**src/rtl/spr_gamma_pkg.sv**
```systemverilog
// Shared constants and FSM encoding for the re-gamma segment search.
package spr_gamma_pkg;

    localparam int LIN_W   = 11;
    localparam int CODE_W  = 5;
    localparam int NUM_CH  = 3;
    localparam int SEG_NUM = 32;

    typedef enum logic [1:0] {
        IDLE   = 2'd0,
        SEARCH = 2'd1,
        FETCH  = 2'd2,
        DONE   = 2'd3
    } state_e;

endpackage

```
**src/rtl/spr_de_gamma_lut.sv**
```systemverilog
// De-gamma breakpoint table: returns b[idx] and b[idx+1] for one segment index.
module spr_de_gamma_lut
    import spr_gamma_pkg::*;
(
    input  logic [CODE_W-1:0] idx_i,
    output logic [LIN_W-1:0]  lobound_o,
    output logic [LIN_W-1:0]  upbound_o
);

    // b[SEG_NUM] is the closing bound of the last segment.
    function automatic logic [LIN_W-1:0] bp(input logic [CODE_W:0] k);
        logic [LIN_W-1:0] v;
        case (k)
            6'd0:    v = 11'd0;
            6'd1:    v = 11'd32;
            6'd2:    v = 11'd64;
            6'd3:    v = 11'd96;
            6'd4:    v = 11'd128;
            6'd5:    v = 11'd160;
            6'd6:    v = 11'd192;
            6'd7:    v = 11'd224;
            6'd8:    v = 11'd256;
            6'd9:    v = 11'd288;
            6'd10:   v = 11'd320;
            6'd11:   v = 11'd352;
            6'd12:   v = 11'd384;
            6'd13:   v = 11'd424;
            6'd14:   v = 11'd462;
            6'd15:   v = 11'd502;
            6'd16:   v = 11'd576;
            6'd17:   v = 11'd648;
            6'd18:   v = 11'd728;
            6'd19:   v = 11'd808;
            6'd20:   v = 11'd880;
            6'd21:   v = 11'd952;
            6'd22:   v = 11'd1084;
            6'd23:   v = 11'd1200;
            6'd24:   v = 11'd1312;
            6'd25:   v = 11'd1424;
            6'd26:   v = 11'd1536;
            6'd27:   v = 11'd1648;
            6'd28:   v = 11'd1760;
            6'd29:   v = 11'd1856;
            6'd30:   v = 11'd1952;
            6'd31:   v = 11'd2038;
            default: v = 11'd2040;
        endcase
        return v;
    endfunction

    logic [CODE_W:0] idx_ext;

    assign idx_ext   = {1'b0, idx_i};
    assign lobound_o = bp(idx_ext);
    assign upbound_o = bp(idx_ext + 6'd1);

endmodule

```
**src/rtl/spr_re_gamma_ctrl.sv**
```systemverilog
// Inverse de-gamma sequencer: per-channel binary search over one shared LUT,
// returning segment code, clamped residue and span for the re-gamma interpolator.
//   state  | meaning
//   IDLE   | waiting for a pixel, in_ready high
//   SEARCH | one trial bit of the binary search per cycle
//   FETCH  | LUT at final k, commit code/res/span for current channel
//   DONE   | result presented until out_ready
module spr_re_gamma_ctrl #(
    parameter int NUM_CH = spr_gamma_pkg::NUM_CH,
    parameter int LIN_W  = spr_gamma_pkg::LIN_W,
    parameter int CODE_W = spr_gamma_pkg::CODE_W
) (
    input  logic                     clk,
    input  logic                     rst_n,
    input  logic                     in_valid,
    output logic                     in_ready,
    input  logic [NUM_CH*LIN_W-1:0]  in_lin,
    output logic                     out_valid,
    input  logic                     out_ready,
    output logic [NUM_CH*CODE_W-1:0] out_code,
    output logic [NUM_CH*LIN_W-1:0]  out_res,
    output logic [NUM_CH*LIN_W-1:0]  out_span
);

    localparam int CH_W  = (NUM_CH > 1) ? $clog2(NUM_CH) : 1;
    localparam int BIT_W = $clog2(CODE_W);
    localparam logic [BIT_W-1:0]  BIT_TOP   = BIT_W'(CODE_W - 1);
    localparam logic [CODE_W-1:0] IDX_FIRST = CODE_W'(1) << (CODE_W - 1);
    localparam logic [CH_W-1:0]   CH_LAST   = CH_W'(NUM_CH - 1);

    spr_gamma_pkg::state_e state_q, state_d;

    logic [NUM_CH*LIN_W-1:0] lin_q, lin_d;
    logic [CODE_W-1:0]       k_q, k_d;
    logic [CODE_W-1:0]       idx_q, idx_d;
    logic [BIT_W-1:0]        bit_q, bit_d;
    logic [CH_W-1:0]         ch_q, ch_d;

    logic [LIN_W-1:0]  lobound, upbound;
    logic [LIN_W-1:0]  x_sel, span_w, diff_w, res_w;
    logic [CODE_W-1:0] k_hit;
    logic              commit;

    logic [CODE_W-1:0] code_q [NUM_CH];
    logic [LIN_W-1:0]  res_q  [NUM_CH];
    logic [LIN_W-1:0]  span_q [NUM_CH];

    spr_de_gamma_lut u_lut (
        .idx_i     (idx_q),
        .lobound_o (lobound),
        .upbound_o (upbound)
    );

    always_comb begin
        x_sel  = lin_q[int'(ch_q)*LIN_W +: LIN_W];
        k_hit  = (lobound <= x_sel) ? idx_q : k_q;
        span_w = upbound - lobound;
        // Only meaningful in FETCH, where lobound <= x by construction.
        diff_w = x_sel - lobound;
        res_w  = (diff_w > span_w) ? span_w : diff_w;
    end

    always_comb begin
        state_d = state_q;
        lin_d   = lin_q;
        k_d     = k_q;
        idx_d   = idx_q;
        bit_d   = bit_q;
        ch_d    = ch_q;
        commit  = 1'b0;
        unique case (state_q)
            spr_gamma_pkg::IDLE: begin
                if (in_valid) begin
                    lin_d   = in_lin;
                    ch_d    = '0;
                    k_d     = '0;
                    bit_d   = BIT_TOP;
                    idx_d   = IDX_FIRST;
                    state_d = spr_gamma_pkg::SEARCH;
                end
            end
            spr_gamma_pkg::SEARCH: begin
                k_d = k_hit;
                if (bit_q == '0) begin
                    idx_d   = k_hit;
                    state_d = spr_gamma_pkg::FETCH;
                end else begin
                    bit_d = bit_q - BIT_W'(1);
                    idx_d = k_hit | (CODE_W'(1) << (bit_q - BIT_W'(1)));
                end
            end
            spr_gamma_pkg::FETCH: begin
                commit = 1'b1;
                if (ch_q == CH_LAST) begin
                    state_d = spr_gamma_pkg::DONE;
                end else begin
                    ch_d    = ch_q + CH_W'(1);
                    k_d     = '0;
                    bit_d   = BIT_TOP;
                    idx_d   = IDX_FIRST;
                    state_d = spr_gamma_pkg::SEARCH;
                end
            end
            spr_gamma_pkg::DONE: begin
                if (out_ready) begin
                    state_d = spr_gamma_pkg::IDLE;
                end
            end
            default: state_d = spr_gamma_pkg::IDLE;
        endcase
    end

    always_ff @(posedge clk or negedge rst_n) begin
        if (!rst_n) begin
            state_q <= spr_gamma_pkg::IDLE;
            lin_q   <= '0;
            k_q     <= '0;
            idx_q   <= '0;
            bit_q   <= '0;
            ch_q    <= '0;
        end else begin
            state_q <= state_d;
            lin_q   <= lin_d;
            k_q     <= k_d;
            idx_q   <= idx_d;
            bit_q   <= bit_d;
            ch_q    <= ch_d;
        end
    end

    always_ff @(posedge clk or negedge rst_n) begin
        if (!rst_n) begin
            for (int i = 0; i < NUM_CH; i++) begin
                code_q[i] <= '0;
                res_q[i]  <= '0;
                span_q[i] <= '0;
            end
        end else if (commit) begin
            for (int i = 0; i < NUM_CH; i++) begin
                if (ch_q == CH_W'(i)) begin
                    code_q[i] <= k_q;
                    res_q[i]  <= res_w;
                    span_q[i] <= span_w;
                end
            end
        end
    end

    for (genvar g = 0; g < NUM_CH; g++) begin : g_out
        assign out_code[g*CODE_W +: CODE_W] = code_q[g];
        assign out_res[g*LIN_W +: LIN_W]    = res_q[g];
        assign out_span[g*LIN_W +: LIN_W]   = span_q[g];
    end

    assign in_ready  = (state_q == spr_gamma_pkg::IDLE);
    assign out_valid = (state_q == spr_gamma_pkg::DONE);

endmodule

```
**config.mk**
```make
export PLATFORM = ihp-sg13g2
export DESIGN_NAME = spr_re_gamma_ctrl
export DESIGN_NICKNAME = d
export VERILOG_FILES = /design/src/rtl/spr_gamma_pkg.sv /design/src/rtl/spr_de_gamma_lut.sv /design/src/rtl/spr_re_gamma_ctrl.sv
export SDC_FILE = /design/constraint.sdc
export NUM_CORES = 1
export LEC_CHECK = 0
export BUFFER_PORTS_ARGS = -buffer_cell sg13g2_buf_1
export CAP_MARGIN = 20
export CORE_AREA = 22 22 198 201
export CTS_CLUSTER_DIAMETER = 60
export DETAILED_ROUTE_END_ITERATION = 8
export DIE_AREA = 0 0 220 223
export SLEW_MARGIN = 20
export SYNTH_ARGS = -nofsm -noshare
export SYNTH_HDL_FRONTEND = slang
export SYNTH_SLANG_ARGS = --single-unit
```
**constraint.sdc**
```tcl
create_clock -name clk -period 3.2 [get_ports clk]
set_input_delay 0.32 -clock clk [delete_from_list [all_inputs] [get_ports clk]]
set_output_delay 0.32 -clock clk [all_outputs]
set_load 0.01 [all_outputs]
```
==> impl_summary.md, run 1 <==
CTS
The later pin in the worst-skew pair is clocked with a latency of 0.30 ns. Clock tree synthesis inserted a total of 17 buffers. The number of setup buffers added after CTS is 0.

The tree is rooted in a sg13g2_buf_8. The maximum level of the CTS H-tree is 4. In this run, post-CTS repair resized a total of 0 instances. The hold buffer count at cts is 0. The clock passes through at most 2 buffers. The total number of clock tree sinks is 110. The clock tree from TritonCTS is built. The clock-pin transition on the worst setup and hold timing paths is 0.03 ns.

Worst hold path
The startpoint of the worst hold path is in_lin[15]. The capture endpoint of the worst hold path is lin_q[15]$_DFFE_PN0P_. The cell count of the worst hold path is 2. The worst hold path belongs to the class in -> reg.

Global route
For this run, global-route usage on Metal3 was measured as 11.2%. The initial antenna violation count is 0. The routing usage on Metal4 is 0%.

The number of global-route vias before repair was 4947. The global routing stage identified its most utilized layer as Metal2. The residual overflow from global routing is 0. The largest net degree at the start of global routing is 17. The first global-routing pass estimated 32.9 mm of wire.

Global routing used 5.97% of the available tracks. The Metal2 track demand over resource is 12.8%.

Worst setup path
In this run the worst path has a maximum fanout of 8. The sort of element at the end of the critical path is a flip-flop. The path length in cells of the critical path is 14.

The slowest stage of the critical path is the sg13g2_dfrbpq_1 cell. In this run the critical register-to-register path is captured at out_res[17]$_DFFE_PN0P_. The family of cells with the greatest summed delay on the critical path is compound AO/OA/AOI/OAI gates. The worst flop-to-flop path startpoint is ch_q[1]$_DFFE_PN0P_. The largest incremental delay on the critical path is 0.25 ns. The data required time at the worst endpoint is 3.38 ns. The worst register-to-register path has a setup slack of 0.60 ns. Walking the worst path, the cells encountered are buf_1 > buf_1 > mux2_1 > mux2_1 > nor3_1 > o21ai_1 > a21oi_1 > a221oi_1 > a21o_1 > a221oi_1 > buf_1 > mux2_1 > a21oi_2 > o21ai_1. The total buffers and inverters traversed by the critical path is 3. The kind of critical path is reg -> reg. At the worst endpoint, the arrival time is 2.78 ns. For the worst flop-to-flop path, the logic depth is 14. Tracing the worst setup path back leads to its startpoint at ch_q[1]$_DFFE_PN0P_.

The worst setup path is launched from a flip-flop.

Pwr
The worst ir drop on vdd is 0.00615 V. The leakage power is 1250 nW. The total chip power is 6.63 mW. Dividing total power by cell area gives a power density of 537 mW/mm^2.

Floorplanning
The die covers 0.0491 sq mm. The floorplan step set the die height to 223 um. For this configuration, the core starts out at a cell density of 35.3%. 120 I/O pins were placed. From left edge to right edge, the die measures 220 um.

The core outline area is 0.0312 sq mm. The number of placement rows is 47. The inserted tap cell count is 0.

Timing
The time the final worst path needs with I/O delays and setup is 2.60 ns. Based on the critical path, the design can be clocked at up to 0.385 GHz. The number of pins with negative max-slew slack in the final report is 0. The final-layout worst hold slack is 0.210 ns. The clock arrives with 0.00387 ns of skew.

The final setup violation count is 0. Summed over all failing endpoints, the final setup total negative slack is 0 ns. The relative max-transition margin is 82.9%. The number of max-fanout violations in the final report is 1.

The pin slew with the least headroom to its limit is 0.428 ns. The final worst-path setup slack is 0.600 ns. Of the available clock period, the critical path in the final layout requires 81.2%. The number of hold-slack violations in the final timing report is 0.

Setup repair after global routing left no endpoint under its margin.

Logic synthesis
The share of the synthesized area in the top cell type is 48.9%. The synthesized flop and latch total is 110. In this run, distinct cell masters in the synthesized netlist total 39. The proportion of synthesized chip area in sequential cells is 48.9%. By area the synthesized netlist is led by sg13g2_dfrbpq_1 49%, sg13g2_mux2_1 10%, sg13g2_o21ai_1 6.0%, sg13g2_nand2_1 4.2%, sg13g2_a21oi_1 3.6%. The count of mapped cells out of synthesis is 654. sg13g2_dfrbpq_1 takes more of the synthesized area than any other cell.

The cell area after synthesis is 0.0110 sq mm. The main flop type after synthesis is sg13g2_dfrbpq_1. For this run, the number of Yosys warnings is 1. The average instance in the mapped netlist occupies 16.8 sq um.

Job
The number of maximum-capacitance constraint violations is 0.

Finish
For this run, the share of the core covered by cells in the final layout is 39.5%. Leaving out fill and tap cells, the most frequent cells in the layout are 159 x sg13g2_buf_1, 110 x sg13g2_dfrbpq_1, 73 x sg13g2_o21ai_1. The net count of the finished layout is 817.

Leaving out fill and tap cells, the most frequent cell in the layout is sg13g2_buf_1. The share of post-route cells with drive strength above 1 is 3.72%. 0 antenna diodes ended up in the layout. The final-layout fill cell count is 1906. The finished layout holds 780 standard cells, fillers aside. The finished cells cover 0.0123 sq mm.

Compared with the post-synthesis result, the final layout area differs by 12.0%.

Detailed routing
The average wire per standard cell is 27.9 um. The vias per cell is 6.08. The number of iterations in the first detailed-routing pass is 4. In this run the remaining antenna-violating nets after routing total 0. After detailed routing, the total wire length is 21.8 mm. The first routing iteration left 155 violations. The total number of vias is 4743. The post-route DRC violation count is 0.

Placement
The placed cell count is 761. The routability-driven placement congestion ratio is 0.521. The post-DP HPWL is 17.9 mm.

Buffers placed on the I/O ports in this run total 98. After detailed placement, the total cell area comes to 0.0116 sq mm. At the placement stage, the worst setup path has a slack of 0.602 ns.

Run status
The flow ran to the end, but the final reports show violations. The checks that failed: fanout limit.
==> registers in the layout, indices dropped and copies added (netlist names) <==
| name | cells |
|---|---|
| out_span | 21 |
| ch_q | 2 |
| out_res | 24 |
| k_q | 5 |
| state_q | 2 |
| bit_q | 3 |
| lin_q | 33 |
| out_code | 15 |
| idx_q | 5 |
==> worst register-to-register path: stages (launching register included) <==
cell and delay, ns:
sg13g2_dfrbpq_1 0.25, sg13g2_buf_1 0.19, sg13g2_buf_1 0.19, sg13g2_mux2_1 0.19, sg13g2_mux2_1 0.15, sg13g2_nor3_1 0.22
sg13g2_o21ai_1 0.10, sg13g2_a21oi_1 0.14, sg13g2_a221oi_1 0.18, sg13g2_a21o_1 0.18, sg13g2_a221oi_1 0.17, sg13g2_buf_1 0.18
sg13g2_mux2_1 0.20, sg13g2_a21oi_2 0.09, sg13g2_o21ai_1 0.07
==> logic make-up (layout without fill, tap and decap cells) <==
kind of cell | after synthesis | after routing | synth area share [%]
simple gates | 190 | 190 | 15.1
compound gates | 170 | 170 | 15.3
flops | 110 | 110 | 48.9
buf+inv | 107 | 213 | 8.50
mux | 62 | 62 | 10.2
xor+xnor | 14 | 14 | 1.85
other cells | 1 | 21 | 0.0659
==> where the power goes <==
| group | internal (mW) | switching [mW] |
|---|---|---|
| Clock | 0.750 | 0.378 |
| Sequential | 2.63 | 0.218 |
| Combinational | 1.06 | 1.58 |
==> routing by layer <==
layer   part of all wire, %  routed length (um)
Metal5                 0.19                  41
Metal4                  1.0                 228
Metal2                   47               10200
Metal3                   52               11300
==> synth_stat cells (4+ instances only) <==
master           number
sg13g2_and2_1        18
sg13g2_or2_1          7
sg13g2_o21ai_1       73
sg13g2_buf_1         48
sg13g2_nor3_1         8
sg13g2_nand2b_1      15
sg13g2_a22oi_1       34
sg13g2_inv_1         32
sg13g2_nor2b_1       13
sg13g2_buf_4         10
sg13g2_xor2_1         6
sg13g2_nand3_1       10
sg13g2_nand2_1       64
sg13g2_dfrbpq_1     110
sg13g2_xnor2_1        8
sg13g2_nor2_1        29
sg13g2_mux2_1        62
sg13g2_a21o_1        11
sg13g2_a221oi_1       6
sg13g2_buf_2          9
sg13g2_a21oi_1       44
sg13g2_and3_1         4
==> layout make-up <==
type	instances	area (sq um)	area share, %
clock buffer	17	749	6.07
tie	21	152	1.24
multi-input combinational	436	4680	37.9
clock inverter	2	10.9	0.0882
timing repair buffer	159	1150	9.35
sequential	110	5390	43.7
inverter	35	200	1.62
==> worst max path at each step <==
stage,to
2_1_floorplan,out_res[6]$_DFFE_PN0P_
3_3_place_gp,out_res[23]$_DFFE_PN0P_
3_5_place_dp,out_res[17]$_DFFE_PN0P_
4_1_cts,out_res[17]$_DFFE_PN0P_
5_1_grt,out_res[5]$_DFFE_PN0P_
6_report,out_res[17]$_DFFE_PN0P_
(Power assumes the default switching activity.)
==> run 2: changes to the inputs <==
==> constraint.sdc (replaced) <==
create_clock -name clk -period 2.2 [get_ports clk]
set_input_delay 0.22 -clock clk [delete_from_list [all_inputs] [get_ports clk]]
set_output_delay 0.22 -clock clk [all_outputs]
set_load 0.01 [all_outputs]
==> impl_summary.md, run 2 (synthesized netlist as in run 1, its figures left out) <==
Finish
The final-layout fill cell count is 1883 (-1.2%). The number of flip-flops under the largest register name is 33 (unchanged). The share of post-route cells with drive strength above 1 is 8.89% (+5.2 points).

Leaving out fill and tap cells, the most frequent cells in the layout are 247 x sg13g2_buf_1, 105 x sg13g2_dfrbpq_1, 73 x sg13g2_o21ai_1. The register with the most flip-flops is lin_q. The multi-input logic area is 0.00474 sq mm (+1.3%). The diode insertion count for antenna repair is 0 (unchanged).

The sequential cell area in the final layout is 0.00540 sq mm (+0.17%). The number of nets in the layout is 937 (+15%). The area added between synthesis and finish is 22.6%. Leaving out fill and tap cells, the most frequent cell in the layout is sg13g2_buf_1.

CTS
The total number of clock tree sinks is 110 (unchanged). TritonCTS built the clock tree. The number of buffers added by the clock tree synthesis step was 17 (unchanged). The maximum root-to-sink buffer count is 2 (unchanged). The maximum level of the CTS H-tree was 4 (unchanged). The CTS root buffer is sg13g2_buf_8. The clock network latency to the later pin of the worst-skew pair came to 0.31 ns (about the same). The clock-pin transition on the worst setup and hold timing paths is 0.03 ns (about the same).

Timing
The time the final worst path needs with I/O delays and setup is 2.21 ns (-0.386 ns). The total negative setup slack is -0.0327 ns (-0.0327 ns). Setup repair after global routing could not meet its margin everywhere. The number of max-fanout violations in the final report is 1 (unchanged). The relative max-transition margin came to 86.6% (+3.7 points).

The worst clock skew is 0.0125 ns (+0.00867 ns). The peak clock frequency supported by timing is 0.452 GHz (+17%). The final-layout worst hold slack is 0.107 ns (-0.103 ns). The number of hold-slack violations in the final timing report is 0 (unchanged).

The number of pins with negative max-slew slack in the final report came to 0 (unchanged). The final worst-path setup slack is -0.0133 ns (-0.614 ns). The final cycle utilization of the critical path was 101% (+19 points). The final setup violation count is 5 (+5). The pin slew with the least headroom to its limit was 0.336 ns (-0.0919 ns).

Pwr
The leakage power is 1190 nW (-5.2%). The areal power density over the cells is 799 mW/mm^2 (+49%). The worst ir drop on vdd is 0.0168 V (+170%).

Detailed routing
The vias per cell is 5.77 (-5.1%). The violation count after the first detailed-routing iteration is 182 (+17%). The total number of vias was 5193 (+9.5%). The number of iterations in the first detailed-routing pass is 4 (unchanged). The total detailed-routing wirelength came to 23.2 mm (+6.4%). The post-route DRC violation count came to 0 (unchanged). The number of nets still failing antenna checks after routing came to 0 (unchanged). The average wire per standard cell is 25.8 um (-7.8%).

Global route
The initial antenna violation count is 0 (unchanged). The overall track demand over capacity in global routing came to 6.43% (+0.45 points). The largest net degree at the start of global routing was 17 (unchanged).

The number of global-route vias before repair is 5471 (+11%). The wire length of the first global-routing pass was 35.8 mm (+8.8%). The residual overflow from global routing is 0 (unchanged).

Worst hold path
The classification of the worst-slack hold path is in -> reg.

Placement
The routability-driven placement congestion ratio is 0.518 (-0.48%). The total of buffers placed on input and output ports is 98 (unchanged). The post-DP HPWL is 18.8 mm (+5.2%).

Floorplanning
The effective utilization at floorplan is 35.3% (unchanged). The area of the die is 0.0491 sq mm (unchanged). The vertical die dimension came to 223 um (unchanged).

The number of placement rows is 47 (unchanged). The inserted tap cell count is 0 (unchanged). The I/O pin count is 120 (unchanged). The core outline area is 0.0312 sq mm (unchanged). The width of the die is 220 um (unchanged).

Worst setup path
The worst setup path is of the reg -> reg kind. The sort of element at the end of the critical path is a flip-flop. The critical path startpoint category is a flip-flop. The worst-path maximum fanout was 4 (-4).

The data required time at the worst endpoint is 2.38 ns (-1.00 ns). The critical path data arrival time is 2.39 ns (-0.39 ns).

Run status
The flow ran to the end, but the final reports show violations. The checks that failed: fanout limit, setup timing.

Job
The number of maximum-capacitance constraint violations came to 0 (unchanged).
-- run 2: area by class of cell --
class	count	share of cell area, %
sequential	110	40.0
inverter	35	1.48
clock inverter	2	0.0807
timing repair buffer	279	16.6
tie	21	1.13
clock buffer	17	5.55
multi-input combinational	436	35.1
-- run 2: repair_timing --
action	4_1_cts	5_1_grt
setup endpoints to repair	21	32
resized for setup	4	26
pin swaps	15	35
hold buffers	0	0
setup buffers	15	12
-- run 2: final timing paths --
kind,from,to,slack (ns),depth (start not counted)
max,ch_q[1]$_DFFE_PN0P_,out_res[1]$_DFFE_PN0P_,-0.01,16
min,in_lin[19],lin_q[19]$_DFFE_PN0P_,0.11,2
min reg2reg,out_code[5]$_DFFE_PN0P_,out_code[5]$_DFFE_PN0P_,0.28,2
min in group asynchronous,rst_n,out_res[15]$_DFFE_PN0P_,0.25,1
max reg2reg,ch_q[1]$_DFFE_PN0P_,out_res[1]$_DFFE_PN0P_,-0.01,16
max in group asynchronous,rst_n,lin_q[32]$_DFFE_PN0P_,1.44,4
-- run 2: routing by layer --
layer   up-vias  track usage [%]  wire [um]  share of wire [%]
Metal4        0            0.147        656                2.8
Metal5        -                0          0                  0
Metal2     2327             14.1      10900                 47
Metal3       80             11.7      11600                 50
Metal1     2786                -          -                  -
-- run 2: report_power, final --
| group | switching, mW | total, mW | internal [mW] |
|---|---|---|---|
| combinational | 2.62 | 4.98 | 2.36 |
| sequential | 0.314 | 4.15 | 3.83 |
| clock | 0.568 | 1.66 | 1.09 |
| total | 3.50 | 10.8 | 7.28 |
-- run 2: per-stage QoR --
stage | instances | util, % | worst slack (ns) | cell area [sq um] | power (mW)
6_report | 900 | 43.2 | -0.0133 | 13500 | 10.8
5_1_grt | 900 | 43.2 | -0.165 | 13500 | 11.5
4_1_cts | 889 | 42.6 | 0.00647 | 13300 | 10.5
3_5_place_dp | 855 | 39.7 | -0.0455 | 12400 | 8.77
3_3_place_gp | 855 | 39.7 | -0.0133 | 12400 | 8.72
2_1_floorplan | 674 | - | 0.0482 | 11200 | 7.19
-- run 2: worst max-delay path, stage by stage, from the launching register on --
cell and delay, ns:
sg13g2_dfrbpq_2 0.20, sg13g2_buf_8 0.08, sg13g2_buf_8 0.07, sg13g2_mux2_1 0.13, sg13g2_a22oi_1 0.10, sg13g2_buf_2 0.11, sg13g2_a221oi_1 0.16, sg13g2_buf_2 0.13
sg13g2_xor2_1 0.18, sg13g2_nand2_1 0.10, sg13g2_nand3_1 0.06, sg13g2_nand4_1 0.15, sg13g2_a22oi_1 0.16, sg13g2_a21oi_2 0.12, sg13g2_buf_2 0.10, sg13g2_o21ai_1 0.16
sg13g2_a22oi_1 0.08
==> run 3: changes to the inputs <==
--- a/config.mk
+++ b/config.mk
@@ -7,10 +7,14 @@
 export LEC_CHECK = 0
 export BUFFER_PORTS_ARGS = -buffer_cell sg13g2_buf_1
 export CAP_MARGIN = 20
+export CELL_PAD_IN_SITES_DETAIL_PLACEMENT = 0
+export CELL_PAD_IN_SITES_GLOBAL_PLACEMENT = 1
 export CORE_AREA = 22 22 198 201
 export CTS_CLUSTER_DIAMETER = 60
 export DETAILED_ROUTE_END_ITERATION = 8
 export DIE_AREA = 0 0 220 223
+export PLACE_DENSITY_LB_ADDON = 0.1
+export SETUP_SLACK_MARGIN = 0.1
 export SLEW_MARGIN = 20
 export SYNTH_ARGS = -nofsm -noshare
 export SYNTH_HDL_FRONTEND = slang
==> impl_summary.md, run 3 (synthesized netlist as in run 1, its figures left out) <==
Worst setup path
The critical path is of the reg -> reg type. The worst-path maximum fanout is 6 (+2). The critical path data arrival time came to 2.34 ns (-0.05 ns).

STA classifies the critical path startpoint as a flip-flop. The most critical setup path has its startpoint at ch_q[1]$_DFFE_PN0P_. The data required time at the worst endpoint is 2.37 ns (about the same). The capture point of the worst reg-to-reg path is out_res[13]$_DFFE_PN0P_. The critical path ends at out_res[13]$_DFFE_PN0P_. The sort of element at the end of the critical path is a flip-flop.

The depth of the worst register-to-register path is 13 (-3). The worst flop-to-flop path startpoint is ch_q[1]$_DFFE_PN0P_. The worst setup slack for register-to-register paths is 0.03 ns (+0.04 ns).

Run status
The final reports fail on fanout limit. The flow ran to the end, but the final reports show violations.

Floorplanning
The area of the die is 0.0491 sq mm (unchanged). The vertical die dimension is 223 um (unchanged). The I/O pin count is 120 (unchanged). The inserted tap cell count is 0 (unchanged). The width of the die is 220 um (unchanged).

The number of placement rows is 47 (unchanged). The effective utilization at floorplan is 35.3% (unchanged). The core outline area was 0.0312 sq mm (unchanged).

Timing
The relative max-transition margin is 84.0% (-2.6 points). The pin slew with the least headroom to its limit came to 0.402 ns (+0.0656 ns). The total negative setup slack came to 0 ns (+0.0327 ns). The number of max-fanout violations in the final report was 1 (unchanged). Setup repair after global routing could not meet its margin everywhere.

The final setup violation count is 0 (-5). The final cycle utilization of the critical path came to 98.6% (-2.0 points). The time the final worst path needs with I/O delays and setup is 2.17 ns (-0.0447 ns).

The number of hold-slack violations in the final timing report is 0 (unchanged). The peak clock frequency supported by timing is 0.461 GHz (+2.1%). The number of pins with negative max-slew slack in the final report came to 0 (unchanged). The worst clock skew is 0.00398 ns (-0.00856 ns). The final-layout worst hold slack was 0.0997 ns (-0.00732 ns).

Global route
The initial antenna violation count is 0 (unchanged). The wire length of the first global-routing pass is 37.8 mm (+5.7%). The overall track demand over capacity in global routing was 6.91% (+0.49 points).

The largest net degree at the start of global routing is 17 (unchanged). The residual overflow from global routing is 0 (unchanged). The number of global-route vias before repair is 5502 (+0.57%).

Finish
The core utilization of the finished layout is 43.0% (-0.24 points). The post-route non-filler standard cell count is 891 (-1.0%). The commonest non-fill, non-tap cell in the layout is sg13g2_buf_1. The diode insertion count for antenna repair is 0 (unchanged). The top cell types in the final layout, fill and taps aside, are 245 x sg13g2_buf_1, 104 x sg13g2_dfrbpq_1, 73 x sg13g2_o21ai_1. The area added between synthesis and finish is 21.9%. The share of post-route cells with drive strength above 1 is 9.09% (+0.20 points).

The final-layout fill cell count came to 1951 (+3.6%). The number of flip-flops under the largest register name is 33 (unchanged). The number of nets in the layout is 915 (-2.3%). Counting flops per register, the top entry is lin_q.

Pwr
The total chip power is 11.0 mW (+1.6%). The worst ir drop on vdd is 0.0134 V (-20%). The leakage power is 1180 nW (-0.51%). The areal power density over the cells is 817 mW/mm^2 (+2.2%).

CTS
The tree is rooted in a sg13g2_buf_8. The clock tree from TritonCTS is built. The clock-pin transition on the worst setup and hold timing paths is 0.03 ns (about the same). The total number of clock tree sinks is 110 (unchanged).

The maximum root-to-sink buffer count came to 2 (unchanged). The number of buffers added by the clock tree synthesis step is 17 (unchanged). The clock network latency to the later pin of the worst-skew pair was 0.30 ns (about the same). The maximum level of the CTS H-tree is 4 (unchanged).

Detailed routing
The average wire per standard cell is 28.3 um (+9.7%). The vias per cell is 5.87 (+1.7%). The violation count after the first detailed-routing iteration was 240 (+32%). The number of iterations in the first detailed-routing pass is 4 (unchanged). The routed length on Metal4 is 430 um (-34%). The post-route DRC violation count is 0 (unchanged). The number of nets still failing antenna checks after routing is 0 (unchanged). The total detailed-routing wirelength is 25.2 mm (+8.6%).

The Metal3 wirelength from detailed routing was 12.1 mm (+4.5%). The total number of vias is 5226 (+0.64%). The detailed-routing wirelength on Metal2 is 12.6 mm (+16%).

Placement
The post-DP HPWL was 20.4 mm (+8.4%). The routability-driven placement congestion ratio was 0.539 (+4.0%). The total of buffers placed on input and output ports was 98 (unchanged). The placed cell count is 834 (-2.5%).

Worst hold path
The worst hold path belongs to the class in -> reg.

Job
The number of maximum-capacitance constraint violations is 0 (unchanged).
## run 3: what timing repair did
action / 4_1_cts / 5_1_grt
pin swaps: 36 / 16
hold buffers: 0 / 0
setup buffers: 22 / 3
resized for setup: 24 / 18
endpoints found under the setup margin: 29 / 33
## run 3: worst min-delay path by stage
stage	startpoint	end	slack (ns)	cells past startpoint
finish	in_lin[20]	lin_q[20]$_DFFE_PN0P_	0.1	2
global placement	out_code[1]$_DFFE_PN0P_	out_code[1]$_DFFE_PN0P_	0.27	2
global route	in_lin[20]	lin_q[20]$_DFFE_PN0P_	0.07	2
detailed placement	out_span[25]$_DFFE_PN0P_	out_span[25]$_DFFE_PN0P_	0.27	2
CTS	in_lin[29]	lin_q[29]$_DFFE_PN0P_	0.08	2
floorplan	out_code[0]$_DFFE_PN0P_	out_code[0]$_DFFE_PN0P_	0.29	2
## run 3: report_power, final
group	switching [mW]	internal, mW	total (mW)
Sequential	0.314	3.83	4.15
Combinational	2.66	2.38	5.04
Clock	0.614	1.16	1.77
Total	3.59	7.37	11.0
## run 3: through the flow
stage / worst slack [ns] / instance area (sq um)
5_1_grt: -0.150 / 13400
6_report: 0.0315 / 13400
3_3_place_gp: -0.00319 / 12200
4_1_cts: 0.0249 / 13300
2_1_floorplan: 0.0931 / 11200
3_5_place_dp: -0.0344 / 12200
## run 3: layout make-up
class / count / area [sq um] / area share, %
Clock buffer: 30 / 844 / 6.29
Clock inverter: 2 / 10.9 / 0.0811
Inverter: 35 / 200 / 1.49
Multi-Input combinational cell: 436 / 4770 / 35.5
Sequential cell: 110 / 5400 / 40.2
Tie cell: 21 / 152 / 1.14
Timing Repair Buffer: 257 / 2050 / 15.2
## run 3: routing by layer
metal / part of all wire (%) / vias to the layer above / GRT usage (%)
Metal4: 1.7 / 0 / 0.0460
Metal5: 0 / - / 0
Metal1: - / 2757 / -
Metal3: 48 / 59 / 11.9
Metal2: 50 / 2410 / 16.1
## run 3: critical path: stages, from the launching register on
cell	delay, ns
sg13g2_dfrbpq_2	0.21
sg13g2_mux2_1	0.17
sg13g2_a22oi_1	0.14
sg13g2_nand3_1	0.20
sg13g2_a221oi_1	0.17
sg13g2_or4_1	0.17
sg13g2_buf_8	0.10
sg13g2_or4_1	0.09
sg13g2_nand3_1	0.08
sg13g2_buf_1	0.09
sg13g2_and2_1	0.09
sg13g2_or3_1	0.23
sg13g2_o21ai_1	0.20
sg13g2_a22oi_1	0.09
